File: src/rtl/adder_rr_scheduler_if.sv
// ---------------------------------------------------------------------------
// adder_rr_scheduler_if
//
// Requester-side bundle of the shared-adder scheduler: per-requester operand
// request channel and per-requester result channel with a shared data bus.
//
//   req_valid [NUM_REQ]       requester -> scheduler, operand request
//   req_ready [NUM_REQ]       scheduler -> requester, one-hot accept pulse
//   req_a/b   [NUM_REQ*OP_W]  packed operands, slice i belongs to requester i
//   rsp_valid [NUM_REQ]       scheduler -> requester, one-hot result valid
//   rsp_ready [NUM_REQ]       requester -> scheduler, result acceptance
//   rsp_data  [RES_W]         shared result bus
//   rsp_id    [ID_W]          owner index of rsp_data
//
// slave  : scheduler side
// master : requester side
// ---------------------------------------------------------------------------
interface adder_rr_scheduler_if #(
    parameter int NUM_REQ = 4,
    parameter int OP_W    = 4,
    parameter int RES_W   = 7
);
    localparam int ID_W = $clog2(NUM_REQ);

    logic [NUM_REQ-1:0]      req_valid;
    logic [NUM_REQ-1:0]      req_ready;
    logic [NUM_REQ*OP_W-1:0] req_a;
    logic [NUM_REQ*OP_W-1:0] req_b;
    logic [NUM_REQ-1:0]      rsp_valid;
    logic [NUM_REQ-1:0]      rsp_ready;
    logic [RES_W-1:0]        rsp_data;
    logic [ID_W-1:0]         rsp_id;

    modport slave (
        input  req_valid,
        input  req_a,
        input  req_b,
        input  rsp_ready,
        output req_ready,
        output rsp_valid,
        output rsp_data,
        output rsp_id
    );

    modport master (
        output req_valid,
        output req_a,
        output req_b,
        output rsp_ready,
        input  req_ready,
        input  rsp_valid,
        input  rsp_data,
        input  rsp_id
    );
endinterface

File: src/rtl/adder_rr_scheduler.sv
// ---------------------------------------------------------------------------
// adder_rr_scheduler
//
// Shares one registered adder among NUM_REQ requesters. Round-robin grant,
// one operation in flight: IDLE -> ISSUE -> CAPTURE -> RESP -> IDLE.
//
// Ports:
//   clk        rising-edge clock
//   reset      synchronous, active-high
//   bus        adder_rr_scheduler_if.slave (requester handshakes)
//   add_a/b    operands to the adder
//   add_valid  one-cycle strobe to the adder (ISSUE state)
//   add_c      adder sum, sampled only in CAPTURE
//   busy       high in any state other than IDLE
// ---------------------------------------------------------------------------
module adder_rr_scheduler #(
    parameter int NUM_REQ = 4,
    parameter int OP_W    = 4,
    parameter int RES_W   = 7
) (
    input  logic                clk,
    input  logic                reset,
    adder_rr_scheduler_if.slave bus,
    output logic [OP_W-1:0]     add_a,
    output logic [OP_W-1:0]     add_b,
    output logic                add_valid,
    input  logic [RES_W-1:0]    add_c,
    output logic                busy
);
    localparam int ID_W = $clog2(NUM_REQ);

    if (NUM_REQ < 2 || NUM_REQ > 16) begin : g_bad_num_req
        $error("adder_rr_scheduler: NUM_REQ must be in 2..16");
    end

    typedef enum logic [1:0] {
        IDLE,
        ISSUE,
        CAPTURE,
        RESP
    } state_t;

    state_t             state;
    logic [ID_W-1:0]    rr_ptr;
    logic [ID_W-1:0]    grant;
    logic               add_valid_q;
    logic [NUM_REQ-1:0] rsp_valid_q;
    logic [RES_W-1:0]   rsp_data_q;
    logic [ID_W-1:0]    rsp_id_q;

    logic               arb_found;
    logic [ID_W-1:0]    arb_idx;
    logic [ID_W:0]      cand;
    logic               accept;
    logic [NUM_REQ-1:0] req_ready_c;

    // Rotating priority search starting at rr_ptr. cand is one bit wider so
    // rr_ptr + i never overflows before the modulo fold.
    always_comb begin
        arb_found = 1'b0;
        arb_idx   = '0;
        cand      = '0;
        for (int unsigned i = 0; i < NUM_REQ; i++) begin
            cand = {1'b0, rr_ptr} + (ID_W+1)'(i);
            if (cand >= (ID_W+1)'(NUM_REQ)) begin
                cand = cand - (ID_W+1)'(NUM_REQ);
            end
            if (!arb_found && bus.req_valid[cand[ID_W-1:0]]) begin
                arb_found = 1'b1;
                arb_idx   = cand[ID_W-1:0];
            end
        end
    end

    assign accept      = (state == IDLE) && arb_found && !reset;
    assign req_ready_c = accept ? (NUM_REQ'(1) << arb_idx) : '0;

    always_ff @(posedge clk) begin
        if (reset) begin
            state       <= IDLE;
            rr_ptr      <= '0;
            grant       <= '0;
            add_a       <= '0;
            add_b       <= '0;
            add_valid_q <= 1'b0;
            rsp_valid_q <= '0;
            rsp_data_q  <= '0;
            rsp_id_q    <= '0;
        end else begin
            case (state)
                IDLE: begin
                    if (accept) begin
                        add_a       <= bus.req_a[arb_idx*OP_W +: OP_W];
                        add_b       <= bus.req_b[arb_idx*OP_W +: OP_W];
                        grant       <= arb_idx;
                        add_valid_q <= 1'b1;
                        state       <= ISSUE;
                    end
                end
                ISSUE: begin
                    add_valid_q <= 1'b0;
                    state       <= CAPTURE;
                end
                CAPTURE: begin
                    rsp_data_q  <= add_c;
                    rsp_id_q    <= grant;
                    rsp_valid_q <= NUM_REQ'(1) << grant;
                    state       <= RESP;
                end
                RESP: begin
                    // Only the owner's rsp_ready completes the response.
                    if (bus.rsp_ready[grant]) begin
                        rsp_valid_q <= '0;
                        rr_ptr      <= (grant == ID_W'(NUM_REQ-1)) ? '0 : grant + 1'b1;
                        state       <= IDLE;
                    end
                end
                default: state <= IDLE;
            endcase
        end
    end

    // Strobes are masked by reset so nothing leaks out during the reset
    // cycle itself, before the registers have been cleared.
    assign add_valid     = add_valid_q & ~reset;
    assign busy          = (state != IDLE) & ~reset;
    assign bus.req_ready = req_ready_c;
    assign bus.rsp_valid = rsp_valid_q & {NUM_REQ{~reset}};
    assign bus.rsp_data  = rsp_data_q;
    assign bus.rsp_id    = rsp_id_q;

endmodule

File: src/flat_wrapper.sv
// flat-port wrapper written by rule: the top's interface ports become plain ports
module adder_rr_scheduler_flat 
#(
    parameter int NUM_REQ = 4,
    parameter int OP_W    = 4,
    parameter int RES_W   = 7
)
  (clk, reset, add_a, add_b, add_valid, add_c, busy, bus_req_valid, bus_req_a, bus_req_b, bus_rsp_ready, bus_req_ready, bus_rsp_valid, bus_rsp_data, bus_rsp_id);
  adder_rr_scheduler_if #(.NUM_REQ(NUM_REQ), .OP_W(OP_W), .RES_W(RES_W)) bus_i ();
  input  logic clk;
  input  logic reset;
  output logic [OP_W-1:0] add_a;
  output logic [OP_W-1:0] add_b;
  output logic add_valid;
  input  logic [RES_W-1:0] add_c;
  output logic busy;
  input wire logic [$bits(bus_i.req_valid)-1:0] bus_req_valid;
  input wire logic [$bits(bus_i.req_a)-1:0] bus_req_a;
  input wire logic [$bits(bus_i.req_b)-1:0] bus_req_b;
  input wire logic [$bits(bus_i.rsp_ready)-1:0] bus_rsp_ready;
  output wire logic [$bits(bus_i.req_ready)-1:0] bus_req_ready;
  output wire logic [$bits(bus_i.rsp_valid)-1:0] bus_rsp_valid;
  output wire logic [$bits(bus_i.rsp_data)-1:0] bus_rsp_data;
  output wire logic [$bits(bus_i.rsp_id)-1:0] bus_rsp_id;
  assign bus_i.req_valid = bus_req_valid;
  assign bus_i.req_a = bus_req_a;
  assign bus_i.req_b = bus_req_b;
  assign bus_i.rsp_ready = bus_rsp_ready;
  assign bus_req_ready = bus_i.req_ready;
  assign bus_rsp_valid = bus_i.rsp_valid;
  assign bus_rsp_data = bus_i.rsp_data;
  assign bus_rsp_id = bus_i.rsp_id;
  adder_rr_scheduler #(.NUM_REQ(NUM_REQ), .OP_W(OP_W), .RES_W(RES_W)) u_core (.clk(clk), .reset(reset), .bus(bus_i), .add_a(add_a), .add_b(add_b), .add_valid(add_valid), .add_c(add_c), .busy(busy));
endmodule
File: config.mk
export PLATFORM = ihp-sg13g2
export DESIGN_NAME = adder_rr_scheduler_flat
export DESIGN_NICKNAME = d
export VERILOG_FILES = /design/src/rtl/adder_rr_scheduler_if.sv /design/src/rtl/adder_rr_scheduler.sv /design/src/flat_wrapper.sv
export SDC_FILE = /design/constraint.sdc
export NUM_CORES = 1
export LEC_CHECK = 0
export ABC_AREA = 1
export BUFFER_PORTS_ARGS = -buffer_cell sg13g2_buf_2
export CAP_MARGIN = 20
export CELL_PAD_IN_SITES_DETAIL_PLACEMENT = 0
export CELL_PAD_IN_SITES_GLOBAL_PLACEMENT = 1
export CORE_MARGIN = 25
export CORE_UTILIZATION = 34
export DETAILED_ROUTE_END_ITERATION = 12
export PLACE_DENSITY_LB_ADDON = 0.3
export SETUP_SLACK_MARGIN = 0.5
export SLEW_MARGIN = 30
export SYNTH_ARGS = -nofsm -noshare
export SYNTH_HDL_FRONTEND = slang
export SYNTH_SLANG_ARGS = --single-unit
File: constraint.sdc
create_clock -name clk -period 1.23 [get_ports clk]
set_input_delay 0.123 -clock clk [delete_from_list [all_inputs] [get_ports clk]]
set_output_delay 0.123 -clock clk [all_outputs]
set_load 0.02 [all_outputs]
==> results of run 1 <==
[kinds of logic (layout without fill, tap and decap cells)]
group	after synthesis	after routing	synth area share
buf+inv	43	191	0.107
xor+xnor	2	2	0.00843
flops	28	28	0.398
compound gates	34	34	0.0911
other cells	1	28	0.00211
simple gates	162	162	0.393
[flip-flops by register name, indices dropped and copies added (netlist names)]
register,count
u_core.rsp_valid_q,4
u_core.state,2
u_core.bus.rsp_data,7
u_core.add_valid_q,1
u_core.add_b,4
u_core.grant,2
u_core.add_a,4
u_core.rr_ptr,2
u_core.bus.rsp_id,2
[layout make-up]
type | instances | area (um^2) | area share
Tie cell | 28 | 203 | 0.0387
Multi-Input combinational cell | 198 | 1880 | 0.358
Timing Repair Buffer | 150 | 1500 | 0.285
Sequential cell | 28 | 1380 | 0.262
Clock buffer | 8 | 94.3 | 0.0180
Inverter | 33 | 201 | 0.0384
[where the power goes]
part	switching, mW	internal [mW]
combinational	0.406	0.373
sequential	0.0411	1.36
clock	0.194	0.178
total	0.642	1.91
[layout by cell type (no fill, tap or decap), types with 13 or more instances in the layout]
master,count
buf_2,77
buf_1,58
nand2_1,56
tiehi,28
inv_1,27
dfrbpq_1,25
nor2_1,23
o21ai_1,20
nand2_2,18
nor2_2,17
buf_8,15
nor3_2,13
[final timing paths]
check / start / end / slack, ps / cells after the start
setup reg to reg: u_core.rr_ptr[0] / u_core.grant[1] / -250 / 14
hold reg to reg: u_core.bus.rsp_id[0] / u_core.bus.rsp_id[0] / 300 / 2
setup / recovery: u_core.rr_ptr[0] / bus_req_ready[3] / -260 / 10
hold / removal: add_c[3] / u_core.bus.rsp_data[3] / 80 / 3
[repair_timing]
item,in CTS,in global routing
setup buffers,25,13
gates resized for setup,25,31
setup endpoints to repair,38,38
pin swaps,14,7
[routing by layer]
layer	global-route usage	up-vias
Metal1	-	1187
Metal2	0.133	847
Metal3	0.0862	12
Metal4	0	0
Metal5	0	-
[metrics by stage]
stage               area, um^2  TNS, ps  std cells  power [mW]  hold WS (ps)
floorplan                 3720        0        297        1.82           222
global placement          4530    -1420        399        2.05           287
detailed placement        4530    -1560        399        2.05           289
CTS                       4950    -3090        432        2.51          76.4
global route              5250    -5180        445        2.70          62.7
finish                    5250    -3050        445        2.56          84.7
[critical path, cell delays in order, from the launching register on]
cell and delay (ps):
dfrbpq_2 230, buf_1 90, xnor2_1 130, buf_1 100
nand4_1 150, nand3_1 100, buf_8 90, buf_8 70
nand2_2 50, nor2_2 70, buf_8 90
==> summary.log, run 1 <==
qor: power_and_ir_drop.p_per_area 487 nW/um^2
qor: critical_path.cp-end-kind output pin
qor: route.detail-route-antenna-nets 0
qor: sta.timing.final.ws_setup -263 ps
qor: clock_tree.cts_buffers 5
qor: logic_synthesis.synth_largest_type_area_fraction 0.398
qor: grt.grt_overflow_total 0
qor: grt.number_of_antenna_violations_at_the_first_check_in_global_routing 0
qor: logic_synthesis.synth.top_cells.by_count 70 x nand2_1, 36 x nor2_1, 32 x inv_1
qor: route.drt_first_iter_violations 76
qor: clock_tree.htreeDepth 2
qor: logic_synthesis.synth_area_leaders dfrbpq_1 40%, nand2_1 15%, nor2_1 7.6%
qor: critical_path.required 1110 ps
qor: route.routed.top_layer Metal4
qor: place.detailedPlacementHpwl 7.28 mm
qor: route.drc_errors 0
qor: status.violations negative setup slack
qor: grt.grtUsageTotal 0.0535
qor: logic_synthesis.avg_cell_area_syn 12.8 um^2
qor: logic_synthesis.synth_seq_cells 28
qor: logic_synthesis.synthesis_warnings 1
qor: route.wl_per_cell 20.1 um
qor: cells_and_area.drive_gt1_frac 0.378
qor: critical_path.critical_path_arrival 1370 ps
qor: logic_synthesis.ys_dominant_reg_cell dfrbpq_1
qor: route.detail_route_metal4_wl 147 um
qor: cells_and_area.nNetsFinal 493
qor: die.floorplan.core_area 9810 um^2
qor: sta.grt_setup_unrepaired yes
qor: route.first_pass_iters 4
qor: critical_path.class_of_the_most_critical_setup_path reg2out
qor: cells_and_area.insertedDiodeCount 0
qor: route.drt-metal2-wl 4.97 mm
qor: clock_tree.clock_sink_count 28
qor: grt.largest_net_degree_at_the_start_of_global_routing 9
qor: die.die_w 151 um
qor: die.n_tap_cell 0
qor: route.route.vias.total 2,046
qor: cells_and_area.postLayoutCoreUtil 0.535
qor: die.row_count 26
qor: sta.slew_headroom 0.928
qor: logic_synthesis.synth.lib_cells_used.distinct 24
qor: status.status finished, violations left
qor: cells_and_area.area_delta_synth_final 52.4%
qor: sta.number_of_max_fanout_violations_in_the_final_report 0
qor: sta.slew_viol_final 0
qor: hold_path.hold_path_class in2reg
qor: clock_tree.clock_transition_at_the_register_clock_pins_on_the_worst_setup_and_hold_paths_after_cts 50 ps
qor: die.design.die.area 22,700 um^2
qor: sta.finClkSkew 4.53 ps
qor: logic_synthesis.synth_top_cell_by_area dfrbpq_1
qor: clock_tree.worst_skew_pair_latency 200 ps
qor: die.io_pins 76
qor: route.avgViaCountPerCell 4.60
qor: route.dr_wl_metal3 3.82 mm
qor: sta.timing_hold_violations_final 0
qor: die.chipHeight 151 um
qor: grt.global_route_wire_length_before_repair 13.4 mm
qor: sta.timing_worst_slew_pin_value 181 ps
qor: critical_path.worstPathMaxFanout 6
qor: grt.via_count_of_the_first_global_routing_pass 2,164
qor: logic_synthesis.synth.most_common_cell nand2_1
qor: critical_path.cp-start-kind register
qor: power_and_ir_drop.p_leak 310 nW
qor: sta.achievable-frequency 0.670 GHz
qor: logic_synthesis.post_synth_instance_area 3440 um^2
qor: clock_tree.cts.root.buffer_cell buf_4
qor: clock_tree.clock_tree_from_tritoncts built
qor: clock_tree.ctsLongestPathBuffers 2
qor: place.placement.io_buffers 75
qor: cells_and_area.layout.filler_cells 623
qor: logic_synthesis.synth.yosys.seq_area_share 0.398
qor: sta.period_share 1.21
qor: die.floorplan.initialDensity 0.351
qor: logic_synthesis.syn_inst 270
qor: clock_tree.cts_hold_buf 0
qor: place.globalplace.congestion 0.544
qor: place.dpl_worst_slack -177 ps
qor: flow_run.cap_violations 0
qor: power_and_ir_drop.ir_drop 8.65 mV
qor: sta.finalWorstPathRequiredPeriod 1490 ps
qor: sta.setup_viol_count_final 15
qor: route.wirelength_routed 8.94 mm
(Power assumes the default switching activity.)
==> run 2: changes to the inputs <==
--- a/config.mk
+++ b/config.mk
@@ -11,8 +11,9 @@
 export CELL_PAD_IN_SITES_DETAIL_PLACEMENT = 0
 export CELL_PAD_IN_SITES_GLOBAL_PLACEMENT = 1
 export CORE_MARGIN = 25
-export CORE_UTILIZATION = 34
+export CORE_UTILIZATION = 38
 export DETAILED_ROUTE_END_ITERATION = 12
+export GPL_ROUTABILITY_DRIVEN = 1
 export PLACE_DENSITY_LB_ADDON = 0.3
 export SETUP_SLACK_MARGIN = 0.5
 export SLEW_MARGIN = 30
==> constraint.sdc (replaced) <==
create_clock -name clk -period 1.7 [get_ports clk]
set_input_delay 0.17 -clock clk [delete_from_list [all_inputs] [get_ports clk]]
set_output_delay 0.17 -clock clk [all_outputs]
set_load 0.02 [all_outputs]
==> run 2 against run 1 <==
  * The run now ends clean
  * Clock-buffer cell count unchanged
  * Cell count down 7.2%
  * Final area down 9.1%
  * Critical path type unchanged
==> summary.log, run 2 (synthesis results as in run 1) <==
qor: critical_path.cp-end-kind output pin [unchanged]
qor: grt.largest_net_degree_at_the_start_of_global_routing 9 [unchanged]
qor: route.detail-route-antenna-nets 0 [unchanged]
qor: place.placement.io_buffers 75 [unchanged]
qor: sta.achievable-frequency 0.633 GHz
qor: critical_path.cp-start-kind register [unchanged]
qor: cells_and_area.insertedDiodeCount 0 [unchanged]
qor: power_and_ir_drop.swShare 0.253 [was 0.251]
qor: critical_path.reg2reg_depth 14 [unchanged]
qor: clock_tree.clock_sink_count 28 [unchanged]
qor: critical_path.required 1530 ps [was 1110 ps]
qor: die.io_pins 76 [unchanged]
qor: power_and_ir_drop.pwr-share-clk 0.153 [was 0.146]
qor: die.n_tap_cell 0 [unchanged]
qor: grt.via_count_of_the_first_global_routing_pass 2,074 [was 2,164]
qor: critical_path.critical_path_arrival 1410 ps [was 1370 ps]
qor: clock_tree.clock_transition_at_the_register_clock_pins_on_the_worst_setup_and_hold_paths_after_cts 50 ps [about the same]
qor: power_and_ir_drop.seq_power_share 0.570 [was 0.549]
qor: route.wirelength_routed 8.72 mm [was 8.94 mm]
qor: cells_and_area.layout.filler_cells 522 [was 623]
qor: sta.finalWorstPathRequiredPeriod 1580 ps
qor: cells_and_area.final_common_cell buf_2 [unchanged]
qor: hold_path.hold_start add_c[4] [was add_c[3]]
qor: die.design.die.area 21,100 um^2 [was 22,700 um^2]
qor: sta.period_share 0.930
qor: sta.finClkSkew 2.19 ps [was 4.53 ps]
qor: critical_path.worstPathMaxFanout 6 [unchanged]
qor: die.floorplan.core_area 8580 um^2 [was 9810 um^2]
qor: sta.slew_headroom 0.934 [was 0.928]
qor: power_and_ir_drop.psw 0.448 mW [was 0.642 mW]
qor: place.detailedPlacementHpwl 7.02 mm [was 7.28 mm]
qor: power_and_ir_drop.p_leak 259 nW [was 310 nW]
qor: clock_tree.clock_tree_from_tritoncts built [unchanged]
qor: route.avgViaCountPerCell 4.77 [was 4.60]
qor: flow_run.cap_violations 0 [unchanged]
qor: grt.grt_overflow_total 0 [unchanged]
qor: power_and_ir_drop.cell_internal_pwr 1.33 mW [was 1.91 mW]
qor: sta.grt_setup_unrepaired yes [unchanged]
qor: route.detail_route_metal4_wl 99 um [was 147 um]
qor: critical_path.reg2reg_to u_core.add_a[0] [was u_core.grant[1]]
qor: route.route.vias.total 1,968 [was 2,046]
qor: cells_and_area.drive_gt1_frac 0.346 [was 0.378]
qor: route.dr_wl_metal3 3.61 mm [was 3.82 mm]
qor: sta.timing.final.ws_setup 119 ps [was -263 ps]
qor: route.drt_first_iter_violations 122 [was 76]
qor: sta.timing_hold_violations_final 0 [unchanged]
qor: cells_and_area.area_delta_synth_final 38.5% [was 52.4%]
qor: place.placedCellCount 376 [was 399]
qor: die.die_w 145 um [was 151 um]
qor: cells_and_area.largest_register_ff_count 7 [unchanged]
qor: die.chipHeight 145 um [was 151 um]
qor: power_and_ir_drop.part_of_the_total_power_dissipated_in_combinational_logic 0.277 [was 0.305]
qor: sta.setup_viol_count_final 0 [was 15]
qor: clock_tree.worst_skew_pair_latency 200 ps [about the same]
qor: clock_tree.cts_buffers 5 [unchanged]
qor: hold_path.worst_hold_path.num_cells 3 [unchanged]
qor: sta.slew_viol_final 0 [unchanged]
qor: route.drt-metal2-wl 5.00 mm [was 4.97 mm]
qor: critical_path.rr_startpoint u_core.rr_ptr[0] [unchanged]
qor: grt.number_of_antenna_violations_at_the_first_check_in_global_routing 0 [unchanged]
qor: clock_tree.ctsLongestPathBuffers 2 [unchanged]
qor: power_and_ir_drop.p_per_area 372 nW/um^2 [was 487 nW/um^2]
qor: cells_and_area.layout_common_cells 84 x buf_2, 59 x nand2_1, 31 x inv_1, 31 x buf_1, 28 x tiehi [was 77 x buf_2, 58 x buf_1, 56 x nand2_1]
qor: grt.global_route_wire_length_before_repair 13.2 mm [was 13.4 mm]
qor: die.floorplan.initialDensity 0.401 [was 0.351]
qor: route.first_pass_iters 4 [unchanged]
qor: place.dpl_worst_slack 186 ps [was -177 ps]
qor: cells_and_area.nNetsFinal 461 [was 493]
qor: place.globalplace.congestion 0.548 [was 0.544]
qor: critical_path.class_of_the_most_critical_setup_path reg2out [unchanged]
qor: route.drc_errors 0 [unchanged]
qor: grt.grtUsageTotal 0.0545 [was 0.0535]
qor: sta.timing_worst_slew_pin_value 166 ps [was 181 ps]
qor: die.row_count 24 [was 26]
qor: power_and_ir_drop.ir_drop 4.34 mV [was 8.65 mV]
qor: hold_path.min_to u_core.bus.rsp_data[4] [was u_core.bus.rsp_data[3]]
qor: critical_path.r2r_slack 140 ps [was -250 ps]
qor: status.status finished clean [was finished, violations left]
qor: clock_tree.htreeDepth 2 [unchanged]
qor: route.wl_per_cell 21.1 um [was 20.1 um]
qor: cells_and_area.post_layout_nonfiller_instances 413 [was 445]
qor: hold_path.hold_path_class in2reg [unchanged]
qor: sta.number_of_max_fanout_violations_in_the_final_report 0 [unchanged]
qor: clock_tree.cts.root.buffer_cell buf_4 [unchanged]
==> run 2: cell count changes in the layout (fill, tap and decap cells not counted), sizes merged <==
| cell | previous run | this run |
|---|---|---|
| buf | 158 | 126 |
==> run 2: what timing repair did <==
action | in CTS | in global routing
setup buffers | 24 | 5
hold endpoints to repair | 0 | 0
resized for setup | 14 | 25
pin swaps | 8 | 22
hold buffers | 0 | 0
setup endpoints to repair | 15 | 22
==> run 2: how the worst max path moves through the flow <==
| stage | from | endpoint | depth (start not counted) |
|---|---|---|---|
| finish | u_core.rr_ptr[0] | bus_req_ready[3] | 10 |
| global route | u_core.rr_ptr[0] | u_core.add_b[3] | 14 |
| CTS | u_core.rr_ptr[0] | bus_req_ready[2] | 10 |
| detailed placement | u_core.rr_ptr[0] | u_core.add_b[3] | 13 |
| global placement | u_core.rr_ptr[0] | u_core.add_b[3] | 13 |
| floorplan | u_core.rr_ptr[0] | u_core.add_b[1] | 14 |
==> run 2: power by group through the flow <==
stage | Sequential, mW | Combinational, mW | Clock (mW)
2_1_floorplan | 1.05 | 0.263 | 0
3_3_place_gp | 1.02 | 0.414 | 0
3_5_place_dp | 1.03 | 0.414 | 0
4_1_cts | 1.01 | 0.460 | 0.281
5_1_grt | 1.02 | 0.546 | 0.305
6_report | 1.01 | 0.491 | 0.272
==> run 2: worst max-delay path: stages, from the launching register on <==
cell and delay [ps]:
dfrbpq_2 230, buf_2 110, xor2_1 170, nor2_2 70, nor2_2 80, nand2_1 60
nand3_1 80, nand2_2 140, buf_8 120, nor2_2 60, buf_8 80
==> run 2: per-stage QoR <==
step                      area, um^2  power [mW]  hold WS, ps  utilization  TNS, ps
final                           4770        1.77          133        0.556        0
after global routing            4770        1.87          127        0.556    -42.5
after CTS                       4620        1.75          127        0.539        0
after detailed placement        4290        1.44          287        0.500        0
after global placement          4290        1.44          285        0.500        0
after floorplan                 3690        1.31          269            -        0
==> run 2: cell type report <==
| class | count | area, um^2 | area share |
|---|---|---|---|
| Clock buffer | 8 | 94.3 | 0.0198 |
| Tie cell | 28 | 203 | 0.0426 |
| Sequential cell | 28 | 1380 | 0.288 |
| Inverter | 33 | 187 | 0.0392 |
| Timing Repair Buffer | 118 | 1100 | 0.230 |
| Multi-Input combinational cell | 198 | 1810 | 0.380 |
==> run 2: metal layers <==
layer | up-vias | part of all wire | GRT usage
Metal2 | 829 | 0.57 | 0.139
Metal1 | 1120 | - | -
Metal3 | 19 | 0.41 | 0.0853
Metal4 | 0 | 0.011 | 0
Metal5 | - | 0 | 0
==> run 3: changes to the inputs <==
--- a/config.mk
+++ b/config.mk
@@ -11,7 +11,7 @@
 export CELL_PAD_IN_SITES_DETAIL_PLACEMENT = 0
 export CELL_PAD_IN_SITES_GLOBAL_PLACEMENT = 1
 export CORE_MARGIN = 25
-export CORE_UTILIZATION = 38
+export CORE_UTILIZATION = 30
 export DETAILED_ROUTE_END_ITERATION = 12
 export GPL_ROUTABILITY_DRIVEN = 1
 export PLACE_DENSITY_LB_ADDON = 0.3
==> run 3 against run 2 <==
  * Non-clock buffer count is 5 higher
  * Global-route usage is 0.57 points lower
  * Setup slack better by 78 ps
  * Hold slack worse by 3.9 ps
  * Combinational power is 4% higher
  * Via count is 2.0% lower
  * Sequential cell count stayed put
  * Clock-buffer cell count stayed put
  * Utilization is 11 points lower
  * Clock skew is 1.2 ps higher
  * Maximum frequency is 5.2% higher
  * Critical endpoint is now u_core.grant[1]
  * Highest routed layer unchanged
==> summary.log, run 3 (synthesis results as in run 1) <==
qor: clock_tree.cts.root.buffer_cell buf_4 [unchanged]
qor: die.floorplan.core_area 10,900 um^2 [was 8580 um^2]
qor: place.globalplace.congestion 0.544 [was 0.548]
qor: cells_and_area.largest_register_ff_count 7 [unchanged]
qor: clock_tree.cts_buffers 5 [unchanged]
qor: cells_and_area.final_common_cell buf_2 [unchanged]
qor: sta.period_share 0.884 [was 0.930]
qor: critical_path.reg2reg_depth 15 [was 14]
qor: critical_path.class_of_the_most_critical_setup_path reg2reg [was reg2out]
qor: sta.finalWorstPathRequiredPeriod 1500 ps [was 1580 ps]
qor: grt.number_of_antenna_violations_at_the_first_check_in_global_routing 0 [unchanged]
qor: critical_path.worstPathMaxFanout 8 [was 6]
qor: die.die_w 157 um [was 145 um]
qor: place.dpl_cell_area 4300 um^2 [was 4290 um^2]
qor: grt.grt_overflow_total 0 [unchanged]
qor: die.floorplan.initialDensity 0.317 [was 0.401]
qor: die.row_count 27 [was 24]
qor: route.avgViaCountPerCell 4.61 [was 4.77]
qor: die.io_pins 76 [unchanged]
qor: cells_and_area.area_delta_synth_final 41.8% [was 38.5%]
qor: sta.finClkSkew 3.37 ps [was 2.19 ps]
qor: cells_and_area.drive_gt1_frac 0.354 [was 0.346]
qor: place.detailedPlacementHpwl 7.15 mm [was 7.02 mm]
qor: power_and_ir_drop.p_per_area 368 nW/um^2 [was 372 nW/um^2]
qor: sta.grt_setup_unrepaired yes [unchanged]
qor: clock_tree.clock_tree_from_tritoncts built [unchanged]
qor: sta.number_of_max_fanout_violations_in_the_final_report 0 [unchanged]
qor: sta.slew_headroom 0.887 [was 0.934]
qor: cells_and_area.nNetsFinal 466 [was 461]
qor: die.design.die.area 24,700 um^2 [was 21,100 um^2]
qor: clock_tree.clock_transition_at_the_register_clock_pins_on_the_worst_setup_and_hold_paths_after_cts 50 ps [about the same]
qor: hold_path.hold_path_class in2reg [unchanged]
qor: clock_tree.ctsLongestPathBuffers 2 [unchanged]
qor: sta.timing_hold_violations_final 0 [unchanged]
qor: cells_and_area.layout_common_cells 80 x buf_2, 55 x nand2_1, 38 x buf_1 [was 84 x buf_2, 59 x nand2_1, 31 x inv_1, 31 x buf_1, 28 x tiehi]
qor: die.n_tap_cell 0 [unchanged]
qor: sta.timing.final.ws_setup 197 ps [was 119 ps]
qor: grt.grtUsageTotal 0.0488 [was 0.0545]
qor: grt.via_count_of_the_first_global_routing_pass 2,090 [was 2,074]
qor: route.route.vias.total 1,929 [was 1,968]
qor: cells_and_area.insertedDiodeCount 0 [unchanged]
qor: power_and_ir_drop.finalPower 1.80 mW [was 1.77 mW]
qor: place.placedCellCount 378 [was 376]
qor: hold_path.worst_hold_path.num_cells 3 [unchanged]
qor: flow_run.cap_violations 0 [unchanged]
qor: clock_tree.clock_sink_count 28 [unchanged]
qor: route.drc_errors 0 [unchanged]
qor: grt.global_route_wire_length_before_repair 13.3 mm [was 13.2 mm]
qor: clock_tree.htreeDepth 2 [unchanged]
qor: clock_tree.cts_hold_buf 0 [unchanged]
qor: sta.achievable-frequency 0.666 GHz [was 0.633 GHz]
qor: critical_path.cp-end-kind register [was output pin]
qor: sta.fin_tns_setup 0 ps [unchanged]
qor: route.wl_per_cell 20.7 um [was 21.1 um]
qor: power_and_ir_drop.p_leak 391 nW [was 259 nW]
qor: route.wirelength_routed 8.64 mm [was 8.72 mm]
qor: critical_path.required 1770 ps [was 1530 ps]
qor: sta.setup_viol_count_final 0 [unchanged]
qor: place.placement.io_buffers 75 [unchanged]
qor: power_and_ir_drop.ir_drop 3.05 mV [was 4.34 mV]
qor: route.detail-route-antenna-nets 0 [unchanged]
qor: critical_path.critical_path_arrival 1580 ps [was 1410 ps]
qor: cells_and_area.post_route_standard_cell_area_excluding_fillers 4880 um^2 [was 4770 um^2]
qor: place.dpl_worst_slack 159 ps [was 186 ps]
qor: sta.slew_viol_final 0 [unchanged]
qor: critical_path.cp-start-kind register [unchanged]
qor: route.drt_first_iter_violations 59 [was 122]
qor: grt.largest_net_degree_at_the_start_of_global_routing 9 [unchanged]
qor: route.first_pass_iters 4 [unchanged]
qor: sta.timing_worst_slew_pin_value 283 ps [was 166 ps]
qor: cells_and_area.post_layout_nonfiller_instances 418 [was 413]
qor: status.status finished clean [unchanged]
qor: clock_tree.worst_skew_pair_latency 200 ps [about the same]
qor: die.chipHeight 157 um [was 145 um]
## run 3: routing by layer
metal | wire length (um) | vias to the layer above | global-route usage
Metal1 | - | 1129 | -
Metal2 | 4720 | 784 | 0.120
Metal3 | 3860 | 16 | 0.0797
Metal4 | 58 | 0 | 0
Metal5 | 0 | - | 0
## run 3: where the power goes
part / total (mW) / internal (mW) / switching, mW
Sequential: 1.01 / 0.984 / 0.0263
Clock: 0.279 / 0.129 / 0.149
Combinational: 0.509 / 0.230 / 0.279
Total: 1.80 / 1.34 / 0.455
## run 3: stage by stage
stage / utilization / hold WS [ps]
4_1_cts: 0.438 / 118
3_3_place_gp: 0.395 / 285
3_5_place_dp: 0.395 / 287
2_1_floorplan: - / 269
5_1_grt: 0.449 / 119
6_report: 0.449 / 129
## run 3: final timing paths
kind,from,to,slack [ps]
setup / recovery,u_core.rr_ptr[0],u_core.grant[1],200
hold / removal,add_c[5],u_core.bus.rsp_data[5],130
setup reg to reg,u_core.rr_ptr[0],u_core.grant[1],200
hold reg to reg,u_core.add_a[3],u_core.add_a[3],300
## run 3: area by class of cell
| type | count | area (um^2) |
|---|---|---|
| fillers | 733 | 5990 |
| multi-input cells | 198 | 1840 |
| flip-flops and latches | 28 | 1380 |
| repair buffers | 123 | 1180 |
| tie cells | 28 | 203 |
| inverters | 33 | 191 |
| clock buffers | 8 | 94.3 |
## run 3: timing repair
| action | in CTS | in global routing |
|---|---|---|
| gates resized for setup | 42 | 8 |
| setup endpoints to repair | 15 | 14 |
| cloned | 0 | 0 |
| setup buffers | 23 | 9 |
| pin swaps | 22 | 20 |
## run 3: critical path, stage by stage, from the launching register on
cell      delay, ps
dfrbpq_2        230
buf_8           100
nand2_2          40
nand2_2          80
nor2_2           80
nand4_1         150
nand3_1          90
buf_4           120
nand2_2          60
buf_1            80
buf_1            70
buf_1            60
buf_1            60
buf_1            60
buf_1            70
o21ai_1          30
